### config.mk
export PLATFORM = asap7
export DESIGN_NAME = qr_col_div_sched
export DESIGN_NICKNAME = d
export VERILOG_FILES = /design/src/rtl/qr_col_div_sched.sv
export SDC_FILE = /design/constraint.sdc
export NUM_CORES = 1
export LEC_CHECK = 0
export ABC_AREA = 1
export BUFFER_PORTS_ARGS = -buffer_cell BUFx2_ASAP7_75t_R
export CORE_AREA = 1 1 35 35.2
export CORNER = BC
export CTS_CLUSTER_DIAMETER = 15
export DETAILED_ROUTE_END_ITERATION = 16
export DIE_AREA = 0 0 36 36.2
export GPL_TIMING_DRIVEN = 0
export PLACE_DENSITY = 0.45
export SYNTH_ARGS = -nofsm -noshare
export SYNTH_HDL_FRONTEND = slang
export SYNTH_SLANG_ARGS = --single-unit
### constraint.sdc
# times in ps, capacitances in fF
create_clock -name i_clk -period 1250 [get_ports i_clk]
set_clock_uncertainty 5 [all_clocks]
set_input_delay 250 -clock i_clk [delete_from_list [all_inputs] [get_ports i_clk]]
set_output_delay 250 -clock i_clk [all_outputs]
set_load 1 [all_outputs]
### src/rtl/qr_col_div_sched.sv
// Column scheduler for QR normalisation (e = h / Rii).
// Walks the columns of one matrix in order: fetch column, obtain Rii from the
// norm unit, run the divider bank with stable operands, emit the result.
// A zero Rii or a divider that never answers yields e = 0 and a sticky error.
module qr_col_div_sched #(
  parameter int NUM_COL   = 4,
  parameter int DIV_LAT   = 2,
  parameter int TO_MARGIN = 2,
  localparam int IW       = (NUM_COL > 1) ? $clog2(NUM_COL) : 1
) (
  input  logic          i_clk,
  input  logic          i_rst,
  input  logic          i_start,
  output logic          o_col_rd,
  output logic [IW-1:0] o_col_idx,
  input  logic [191:0]  i_col_data,
  output logic          o_norm_req,
  output logic [191:0]  o_norm_col,
  input  logic          i_norm_valid,
  input  logic [19:0]   i_norm_rii,
  output logic          o_div_en,
  output logic [191:0]  o_div_h,
  output logic [19:0]   o_div_rii,
  input  logic [191:0]  i_e,
  input  logic          i_e_valid,
  output logic          o_e_valid,
  output logic [191:0]  o_e,
  output logic [IW-1:0] o_e_idx,
  output logic [19:0]   o_rii,
  output logic          o_busy,
  output logic          o_done,
  output logic [1:0]    o_err
);

  // Divider wait limit; the counter reads 1 on the first enable cycle.
  localparam int TO = DIV_LAT + TO_MARGIN;
  localparam int CW = $clog2(TO + 1);

  typedef enum logic [2:0] {
    S_IDLE, S_RD, S_CAP, S_NORM, S_DIV, S_OUT, S_DONE
  } state_t;

  state_t          r_state;
  state_t          w_next;
  logic [IW-1:0]   r_cnt;
  logic [CW-1:0]   r_wait;
  logic [191:0]    r_col;
  logic [19:0]     r_rii;
  logic [191:0]    r_e;
  logic [1:0]      r_err;
  logic            w_last_col;
  logic            w_timeout;

  assign w_last_col = (r_cnt == IW'(NUM_COL - 1));
  assign w_timeout  = (r_wait == CW'(TO));

  // State register.
  // NOTE: all clocked state uses non-blocking assignments so every flop
  // samples the pre-edge values, independent of block ordering.
  always_ff @(posedge i_clk or posedge i_rst) begin
    if (i_rst) r_state <= S_IDLE;
    else       r_state <= w_next;
  end

  // Next-state logic.
  // NOTE: w_next gets its default before the case so no path leaves it
  // unassigned, which would otherwise infer a latch.
  always_comb begin
    w_next = r_state;
    case (r_state)
      S_IDLE: if (i_start) w_next = S_RD;
      S_RD:   w_next = S_CAP;
      S_CAP:  w_next = S_NORM;
      S_NORM: if (i_norm_valid) w_next = (i_norm_rii == '0) ? S_OUT : S_DIV;
      S_DIV:  if (i_e_valid || w_timeout) w_next = S_OUT;
      S_OUT:  w_next = w_last_col ? S_DONE : S_RD;
      S_DONE: w_next = S_IDLE;
      default: w_next = S_IDLE;
    endcase
  end

  // Datapath: column counter, operand/result registers, wait counter, errors.
  // NOTE: the wide data registers are reset as well, because every output
  // they drive must read 0 during reset.
  always_ff @(posedge i_clk or posedge i_rst) begin
    if (i_rst) begin
      r_cnt  <= '0;
      r_wait <= '0;
      r_col  <= '0;
      r_rii  <= '0;
      r_e    <= '0;
      r_err  <= '0;
    end else begin
      case (r_state)
        S_IDLE: begin
          if (i_start) begin
            r_err <= '0;
            r_cnt <= '0;
          end
        end
        S_CAP: r_col <= i_col_data;
        S_NORM: begin
          r_wait <= CW'(1);
          if (i_norm_valid) begin
            r_rii <= i_norm_rii;
            if (i_norm_rii == '0) begin
              r_err[0] <= 1'b1;
              r_e      <= '0;
            end
          end
        end
        S_DIV: begin
          r_wait <= r_wait + CW'(1);
          // A result on the timeout cycle still counts as success.
          if (i_e_valid) begin
            r_e <= i_e;
          end else if (w_timeout) begin
            r_err[1] <= 1'b1;
            r_e      <= '0;
          end
        end
        S_OUT: if (!w_last_col) r_cnt <= r_cnt + IW'(1);
        default: ;
      endcase
    end
  end

  // Strobes decode straight from the state flops: no input-to-output path.
  assign o_col_rd   = (r_state == S_RD);
  assign o_norm_req = (r_state == S_NORM);
  assign o_div_en   = (r_state == S_DIV);
  assign o_e_valid  = (r_state == S_OUT);
  assign o_done     = (r_state == S_DONE);
  assign o_busy     = (r_state != S_IDLE) && (r_state != S_DONE);

  assign o_col_idx  = r_cnt;
  assign o_norm_col = r_col;
  assign o_div_h    = r_col;
  assign o_div_rii  = r_rii;
  assign o_e        = r_e;
  assign o_e_idx    = r_cnt;
  assign o_rii      = r_rii;
  assign o_err      = r_err;

endmodule

==> reports/results.tsv, run 1 <==
metric	value	unit
finalCriticalPeriod	553.4	ps
globalplace.congestion	0.5948	
layout-drive-gt1-share	40.27	%
slew_viol_final	0	
worstPathArrival	298	ps
rrSetupSlack	981	ps
synth_area_per_cell	0.1390	sq um
drcViolationCount	0	
start_kind	flop	
clock_path_buffers	3	
yosysTopAreaCellShare	55.03	%
die-area	1303	sq um
ctsResizeCount	0	
areaGrowthSynthToFinish	40.86	%
max_freq	1807	MHz
worstMarginPinSlew	119.1	ps
ys_warn_count	1	
min_period_over_period	44.27	%
grtUsageTotal	9.779	%
cpPeakStageDelay	65	ps
postCtsSetupBuffers	0	
die_height	36.20	um
n_antenna_cell	0	
path_class	flop to primary output	
portBuffers	1035	
worstHoldEndpoint	o_e[175]	
rr_endpoint	o_e[178]	
wl_m4	1357	um
routed_wl	11100	um
hold_violations	0	
final_util	34.76	%
cts_inserted_buffers	27	
initial_core_util	24.68	%
cp_max_fo	10	
wl_m3	4237	um
first_global_vias	21345	
clock_latency	77	ps
synth_cell_types	24	
holdCritStartpoint	o_e[175]	
hold_buffers	0	
reg2reg_depth	9	
final-instance-count-excl-fill	3872	
crit_path_end_kind	primary output	
clk_pin_slew_worst_paths	15	ps
critPathMostFrequentCell	BUFx3	
max_slew_margin	62.77	%
crit_slowest_cell	DFFASRHQNx1	
status	finished, final reports clean	
r2r-start	r_state[2]	
via_per_inst	6.275	
routedLengthm2	4193	um
cts_sinks	414	
path_cells	INVx2 -> NOR2x1 -> NAND2x1 -> INVx1 -> BUFx3 -> BUFx3 -> BUFx2	
p_leak	0.1861	uW
peakVddDrop	1.396	mV
ioPinCount	1037	
yosysTopAreaCell	DFFASRHQNx1	
firstDrtPassIters	4	
cts_tree	done	
rows	126	
p_per_area	6718	nW/um^2
cts_max_level	1	
cap_violations	0	
syn_area	285.2	sq um
drt-initial-drc-count	377	
grt_max_degree	57	
core-area	1156	sq um
ys_async_sr_fraction	100.0	%
grt_pass1_wl	15070	um
wire_per_inst	2.867	um
cts_root_buf	BUFx8	
nFillCells	6110	
final_antenna_net_count	0	
netlist_instances	2052	
synth_area_leaders	DFFASRHQNx1, OAI21x1, BUFx2, AO21x1, AND3x1	
total_power	2699	uW
hold_path_depth	1	
dp.cells	3824	
setup_viol	0	
grt_remaining_overflow	0	
finalNetCount	3946	
worstPathRequired	995	ps
yosys_register_bits	414	
fp.dieW	36	um
hold_path.class	flop to flop	
dp_hpwl	9179	um
ys_seq_area_share	55.03	%
synth_ff_type	DFFASRHQNx1	
multi_input_area	84.16	sq um
seqCellArea	156.9	sq um
grt_setup_unrepaired	false	
vias	24296	
state kept, by name, indices dropped and copies added (netlist names):
signal     flops
r_wait         3
o_div_h      192
o_col_idx      2
o_div_rii     20
r_state        3
o_e          192
o_err          2
worst max path at each step:
| stage | slack [ps] | to | from | cells after the start |
|---|---|---|---|---|
| global route | 678 | o_norm_req | r_state[2] | 7 |
| CTS | 685 | o_norm_req | r_state[2] | 7 |
| finish | 697 | o_norm_req | r_state[2] | 7 |
| global placement | -145 | o_div_rii[5] | i_rst | 2 |
| detailed placement | 776 | o_norm_req | r_state[2] | 7 |
| floorplan | 200 | o_col_idx[0] | i_rst | 1 |
report_power, final:
part	internal [uW]	switching [uW]	leakage [uW]	total, uW
registers	758	112	0.0455	870
logic	676	728	0.130	1400
clock network	222	202	0.0105	424
total	1660	1040	0.186	2700
stage by stage:
stage	TNS [ps]	hold WS [ps]	instance area [sq um]	setup WS, ps
floorplan	0	31.93	303.2	200.1
global placement	-32390	32.70	387.9	-145.0
detailed placement	0	33.03	390.5	775.9
CTS	0	33.20	401.7	685.3
global route	0	33.60	401.7	677.6
finish	0	32.89	401.7	696.6
cell type report:
class	count	share of cell area, %
buffer	328	6.348
inverter	423	4.621
timing repair buffer	1043	19.42
multi-input combinational	886	20.95
tap	316	2.294
clock inverter	12	0.4174
clock buffer	36	2.367
sequential	414	39.07
tie	414	4.508
cells in the mapped netlist (2+ instances only):
cell         count
INVx1          421
DFFASRHQNx1    414
BUFx2          305
AO21x1         217
AND3x1         211
NAND2x1        205
OAI21x1        196
NOR2x1          29
BUFx6f          19
AOI21x1          6
AND2x2           5
NAND3x1          5
OA21x2           3
BUFx3            2
INVx2            2
NOR3x1           2
OR4x1            2
OR5x1            2
kinds of logic (layout without fill, tap and decap cells):
logic type / after synthesis / after routing / synth area share (%)
buffers and inverters: 751 / 1842 / 15.44
AND/OR/NAND/NOR: 464 / 464 / 14.48
AO/OA/AOI/OAI: 422 / 422 / 15.03
flip-flops: 414 / 414 / 55.03
other: 1 / 414 / 0.01534
metal layers:
metal  track usage, %  part of all wire (%)  up-vias
M6                  0                     0        4
M3              15.83                    38     1804
M1                  -                     -     8628
M5              6.391                    12        6
M7                  0                     0        -
M4              5.340                    12      751
M2              21.63                    38    13103
cell usage in the layout, fill, tap and decap left out, drive strengths merged:
cell type,synthesis,layout
BUF,328,1407
INV,423,433
DFFASRHQN,414,414
TIEHI,1,414
AO21,217,217
AND3,211,211
NAND2,206,206
OAI21,196,196
NOR2,30,30
AOI21,6,6
NAND3,5,5
AND2,5,5
OA21,3,3
OR5,2,2
NOR3,2,2
OR4,2,2
CKINVDC,0,2
OR3,1,1
critical path, delay by kind of cell, from the launching register on:
kind                   cells  cell delay (ps)
flip-flops                 1               65
AND/OR/NAND/NOR            2               45
buffers and inverters      5              106
Power figures use the tool's default switching activity.
==> run 2, diff against run 1 <==
clock period = 535 ps   (was 1250 ps; I/O delays follow)
==> run 2 against run 1 <==
Net effect: total power rose by 130%; sequential share of layout area rose by 0.16 points; worst hold slack got worse by 0.081 ps; register-to-register slack got worse by 710 ps; design area fell by 0.41%; combinational power rose by 130%; sequential power rose by 130%; critical path type unchanged; critical endpoint unchanged; largest power group unchanged.
==> reports/results.tsv, run 2 (same netlist as run 1, synthesis figures left out) <==
metric	value	unit	change
p_per_area	15640	nW/um^2	+130%
final_cell_mix	BUFx2, INVx1, DFFASRHQNx1, TIEHIx1, AO21x1		
initial_core_util	24.68	%	unchanged
layout_setup_ws	130.2	ps	-566.4 ps
routed_wl	10830	um	-2.4%
grt_pass1_wl	14810	um	-1.7%
finalCriticalPeriod	404.8	ps	
globalplace.congestion	0.5997		+0.82%
stdcell_area	400.0	sq um	-0.41%
cp_max_fo	10		unchanged
r2r-start	r_state[2]		
status	finished, final reports clean		
seqCellArea	156.9	sq um	unchanged
areaGrowthSynthToFinish	40.27	%	
max_freq	2470	MHz	
wl_m3	4202	um	-0.83%
cts_inserted_buffers	26		-3.7%
cts_sinks	414		unchanged
firstDrtPassIters	4		unchanged
worstMarginPinSlew	257.3	ps	+138.2 ps
cts_root_buf	BUFx8		
crit_path_start	r_state[2]		
setup_viol	0		unchanged
max_slew_margin	19.59	%	-43 points
first_global_vias	21271		-0.35%
clock_latency	80	ps	+3 ps
final_antenna_net_count	0		unchanged
grt_max_degree	94		+65%
dp_hpwl	8898	um	-3.1%
wire_per_inst	2.803	um	-2.2%
p_leak	0.1844	uW	-0.92%
start_kind	flop		
slew_viol_final	0		unchanged
peakVddDrop	3.582	mV	+160%
postCtsSetupBuffers	0		unchanged
die_height	36.20	um	unchanged
layout-drive-gt1-share	40.15	%	-0.12 points
routedLengthm2	3999	um	-4.6%
placed_cell_area	389.3	sq um	-0.32%
cp-endpoint	o_norm_req		
vias	23868		-1.8%
cap_violations	0		unchanged
crit_path_end_kind	primary output		
ioPinCount	1037		unchanged
grtUsageTotal	9.566	%	-0.21 points
grt_remaining_overflow	0		unchanged
n_antenna_cell	0		unchanged
min_period_over_period	75.66	%	
cts_tree	done		
layout_commonest_cell	BUFx2		
multi_input_area	84.16	sq um	unchanged
rows	126		unchanged
hold_path.class	flop to flop		
wl_m4	1371	um	+1.0%
nFillCells	6117		+0.11%
portBuffers	1035		unchanged
hold_violations	0		unchanged
reg2reg_depth	9		unchanged
rrSetupSlack	275	ps	-706 ps
core-area	1156	sq um	unchanged
finalNetCount	3941		-0.13%
rr_endpoint	o_e[145]		
worstPathArrival	293	ps	-6 ps
drcViolationCount	0		unchanged
pre_cts_ws	204.7	ps	-571.2 ps
ctsResizeCount	0		unchanged
cts_max_level	1		unchanged
worstPathRequired	423	ps	-572 ps
drt-initial-drc-count	387		+2.7%
path_class	flop to primary output		
die-area	1303	sq um	unchanged
clk_pin_slew_worst_paths	16	ps	about the same
via_per_inst	6.175		-1.6%
holdWs	32.81	ps	-0.08120 ps
hold_buffers	0		unchanged
fp.dieW	36	um	unchanged
clock_path_buffers	3		unchanged
grt_setup_unrepaired	false		
-- run 2: power by group --
group,switching (uW),internal [uW]
clock,453,509
sequential,256,1770
combinational,1690,1580
-- run 2: stage by stage --
step	util, %	TNS (ps)	total power (uW)	std cells
6_report	34.62	0	6256	3865
5_1_grt	34.62	0	6515	3865
4_1_cts	34.62	0	6325	3865
3_5_place_dp	33.69	0	5358	3820
3_3_place_gp	33.57	-54191	5380	3816
2_1_floorplan	-	0	4008	2465
-- run 2: critical path: stages (launching register included) --
cell and delay (ps):
DFFASRHQNx1 64, INVx2 22, NOR2x1 20, NAND2x1 25
INVx1 19, BUFx3 24, BUFx3 23, BUFx2 19
-- run 2: layout make-up --
type	count	area share (%)
plain buffers	328	6.375
clock buffers	37	2.380
clock inverters	8	0.3098
inverters	423	4.651
multi-input cells	886	21.04
flip-flops and latches	414	39.23
well taps	316	2.304
tie cells	414	4.527
repair buffers	1039	19.18
-- run 2: worst min path at each step --
stage | from | endpoint | slack, ps | depth (start not counted)
6_report | o_e[86] | o_e[86] | 33 | 1
5_1_grt | i_e[10] | o_e[10] | 28 | 3
4_1_cts | i_e[54] | o_e[54] | 23 | 3
3_5_place_dp | o_e[127] | o_e[127] | 33 | 1
3_3_place_gp | o_e[68] | o_e[68] | 33 | 1
2_1_floorplan | o_e[0] | o_e[0] | 32 | 1
-- run 2: routing by layer --
| layer | GRT usage (%) | part of all wire [%] | up-vias |
|---|---|---|---|
| M3 | 15.92 | 39 | 1774 |
| M1 | - | - | 8616 |
| M5 | 6.076 | 12 | 4 |
| M7 | 0 | 0.037 | - |
| M2 | 20.68 | 37 | 12754 |
| M6 | 0 | 0 | 4 |
| M4 | 5.346 | 13 | 716 |
==> run 3, diff against run 2 <==
PLACE_DENSITY = 0.46   (was 0.45)
clock period = 340 ps   (was 535 ps; I/O delays follow)
==> run 3 against run 2 <==
Net effect: combinational power is 62% higher; sequential share of layout area fell by 2.9 points; global-route usage grew 0.19 points; core utilization is 2.8 points higher; count of clock-buffer cells in the layout down 1; design area increased by 8.0%; sequential power up 57%; worst hold slack lost 29 ps; first-iteration DRC count increased by 32%; critical path type unchanged; critical endpoint unchanged.
==> reports/results.tsv, run 3 (same netlist as run 1, synthesis figures left out) <==
metric	value	unit	change
via_per_inst	6.071		-1.7%
worst-path-buf-inv	5		unchanged
rrSetupSlack	83	ps	-192 ps
cts_inserted_buffers	26		unchanged
wire_per_inst	2.561	um	-8.6%
p_clk_share	15.4	%	about the same
cts_root_buf	BUFx8		
hold_violations	0		unchanged
r2r-start	r_state[1]		
rows	126		unchanged
pwr-share-comb	52.7	%	+0.5 points
clk_pin_slew_worst_paths	14	ps	-2 ps
rr_endpoint	o_e[2]		
fp.dieW	36	um	unchanged
holdWs	3.649	ps	-29.16 ps
slew_viol_final	0		unchanged
max_slew_margin	1.798	%	-18 points
routed_wl	11000	um	+1.5%
status	finished, final reports clean		
grtUsageTotal	9.752	%	+0.19 points
nFillCells	6220		+1.7%
drt-initial-drc-count	512		+32%
dp_hpwl	8876	um	-0.25%
setup_viol	0		unchanged
worstPathRequired	267	ps	-156 ps
dp.cells	3819		-0.026%
crit_path_end_kind	primary output		
final-instance-count-excl-fill	4295		+11%
vias	26076		+9.3%
seqCellArea	156.9	sq um	unchanged
initial_core_util	24.68	%	unchanged
cp-endpoint	o_norm_req		
areaGrowthSynthToFinish	51.44	%	
path_class	flop to primary output		
n_antenna_cell	0		unchanged
critPathMostFrequentCell	BUFx3		
cp.depth	7		unchanged
clock_path_buffers	3		unchanged
multi_input_area	84.27	sq um	+0.14%
final_antenna_net_count	0		unchanged
hold_path.class	input pin to flop		
start_kind	flop		
peakVddDrop	6.648	mV	+86%
p_int	6181	uW	+60%
cap_violations	0		unchanged
p_leak	0.2038	uW	+11%
worstMarginPinSlew	314.2	ps	+56.92 ps
die-area	1303	sq um	unchanged
core-area	1156	sq um	unchanged
finalSetupTns	0	ps	unchanged
power_switching	3839	uW	+60%
layout_commonest_cell	BUFx2		
clock_latency	81	ps	+2 ps
cpPeakStageDelay	46	ps	-18 ps
finalNetCount	4368		+11%
firstDrtPassIters	4		unchanged
grt_setup_unrepaired	false		
portBuffers	1035		unchanged
worstPathArrival	251	ps	-42 ps
die_height	36.20	um	unchanged
layout-drive-gt1-share	46.70	%	+6.5 points
grt_pass1_wl	15390	um	+3.9%
placed_cell_area	389.1	sq um	about the same
grt_max_degree	123		+31%
finalCriticalPeriod	323.8	ps	
critPathTopFamily	buffers and inverters		
stdcell_area	431.9	sq um	+8.0%
path_cells	INVx2 -> NOR2x2 -> NAND2x2 -> INVx1 -> BUFx3 -> BUFx3 -> BUFx2		
crit_slowest_cell	DFFASRHQNx1		
min_period_over_period	95.23	%	
crit_path_start	r_state[2]		
drcViolationCount	0		unchanged
final_cell_mix	BUFx2, INVx1, DFFASRHQNx1, TIEHIx1, AO21x1		
final_util	37.37	%	+2.8 points
reg2reg_depth	8		-1
first_global_vias	24011		+13%
power_frac_seq	31.8	%	-0.6 points
p_per_area	23200	nW/um^2	+48%
cts_tree	done		
cts_max_level	1		unchanged
ioPinCount	1037		unchanged
cp_max_fo	10		unchanged
globalplace.congestion	0.5986		-0.18%
sw_frac_of_total	38.31	%	about the same
max_freq	3089	MHz	
grt_remaining_overflow	0		unchanged
cts_sinks	414		unchanged
## run 3: changes by cell type in the layout (fill, tap and decap cells not counted), moves of 2 or more
cell,before,now
BUFx12,1,3
BUFx2,1345,1766
BUFx3,2,7
BUFx8,7,5
INVx3,1,6
## run 3: repair_timing
action / in CTS / in global routing
setup buffers: 2 / 3
hold endpoints to repair: 336 / 13
resized for setup: 2 / 1
pin swaps: 1 / 0
hold buffers: 409 / 13
setup endpoints to repair: 1 / 1
## run 3: final cells by class
type,instances,area share [%]
tap,316,2.134
tie,414,4.193
buffer,328,5.905
inverter,423,4.328
timing repair buffer,1466,25.02
clock inverter,12,0.3511
multi-input combinational,886,19.51
sequential,414,36.34
clock buffer,36,2.215
## run 3: worst register-to-register path, stage delays in order, from the launching register on
cell and delay [ps]:
DFFASRHQNx1 50, BUFx3 22, NAND2x2 15, NOR2x2 18, AND2x2 27, BUFx2 28
BUFx2 39, NAND2x1 27, OAI21x1 12
## run 3: power by group through the flow
stage          sequential (uW)  clock [uW]  combinational, uW
2_1_floorplan             3210           0               3080
3_3_place_gp              3260           0               5190
3_5_place_dp              3230           0               5190
4_1_cts                   3190        1580               5330
5_1_grt                   3230        1630               5570
6_report                  3190        1550               5280
## run 3: worst min path at each step
stage	startpoint	endpoint	depth (start not counted)
5_1_grt	i_col_data[146]	o_div_h[146]	3
6_report	i_col_data[171]	o_div_h[171]	3
4_1_cts	i_col_data[49]	o_div_h[49]	3
3_5_place_dp	o_e[164]	o_e[164]	1
3_3_place_gp	o_e[136]	o_e[136]	1
2_1_floorplan	o_e[0]	o_e[0]	1
## run 3: layer usage
metal / track usage, % / part of all wire [%] / vias to the layer above / routed length [um]
M1: - / - / 9473 / -
M2: 21.38 / 37 / 14090 / 4081
M3: 18.14 / 43 / 1840 / 4769
M4: 4.582 / 12 / 665 / 1281
M5: 4.111 / 7.7 / 6 / 851
M6: 0 / 0.036 / 2 / 4
M7: 0.08489 / 0.10 / - / 11
## run 3: metrics by stage
| stage | total power [uW] | setup slack (ps) |
|---|---|---|
| 6_report | 10020 | 16.22 |
| 3_5_place_dp | 8429 | 48.78 |
| 2_1_floorplan | 6297 | 7.528 |
| 4_1_cts | 10110 | 2.915 |
| 5_1_grt | 10430 | 1.547 |
| 3_3_place_gp | 8447 | -160.1 |
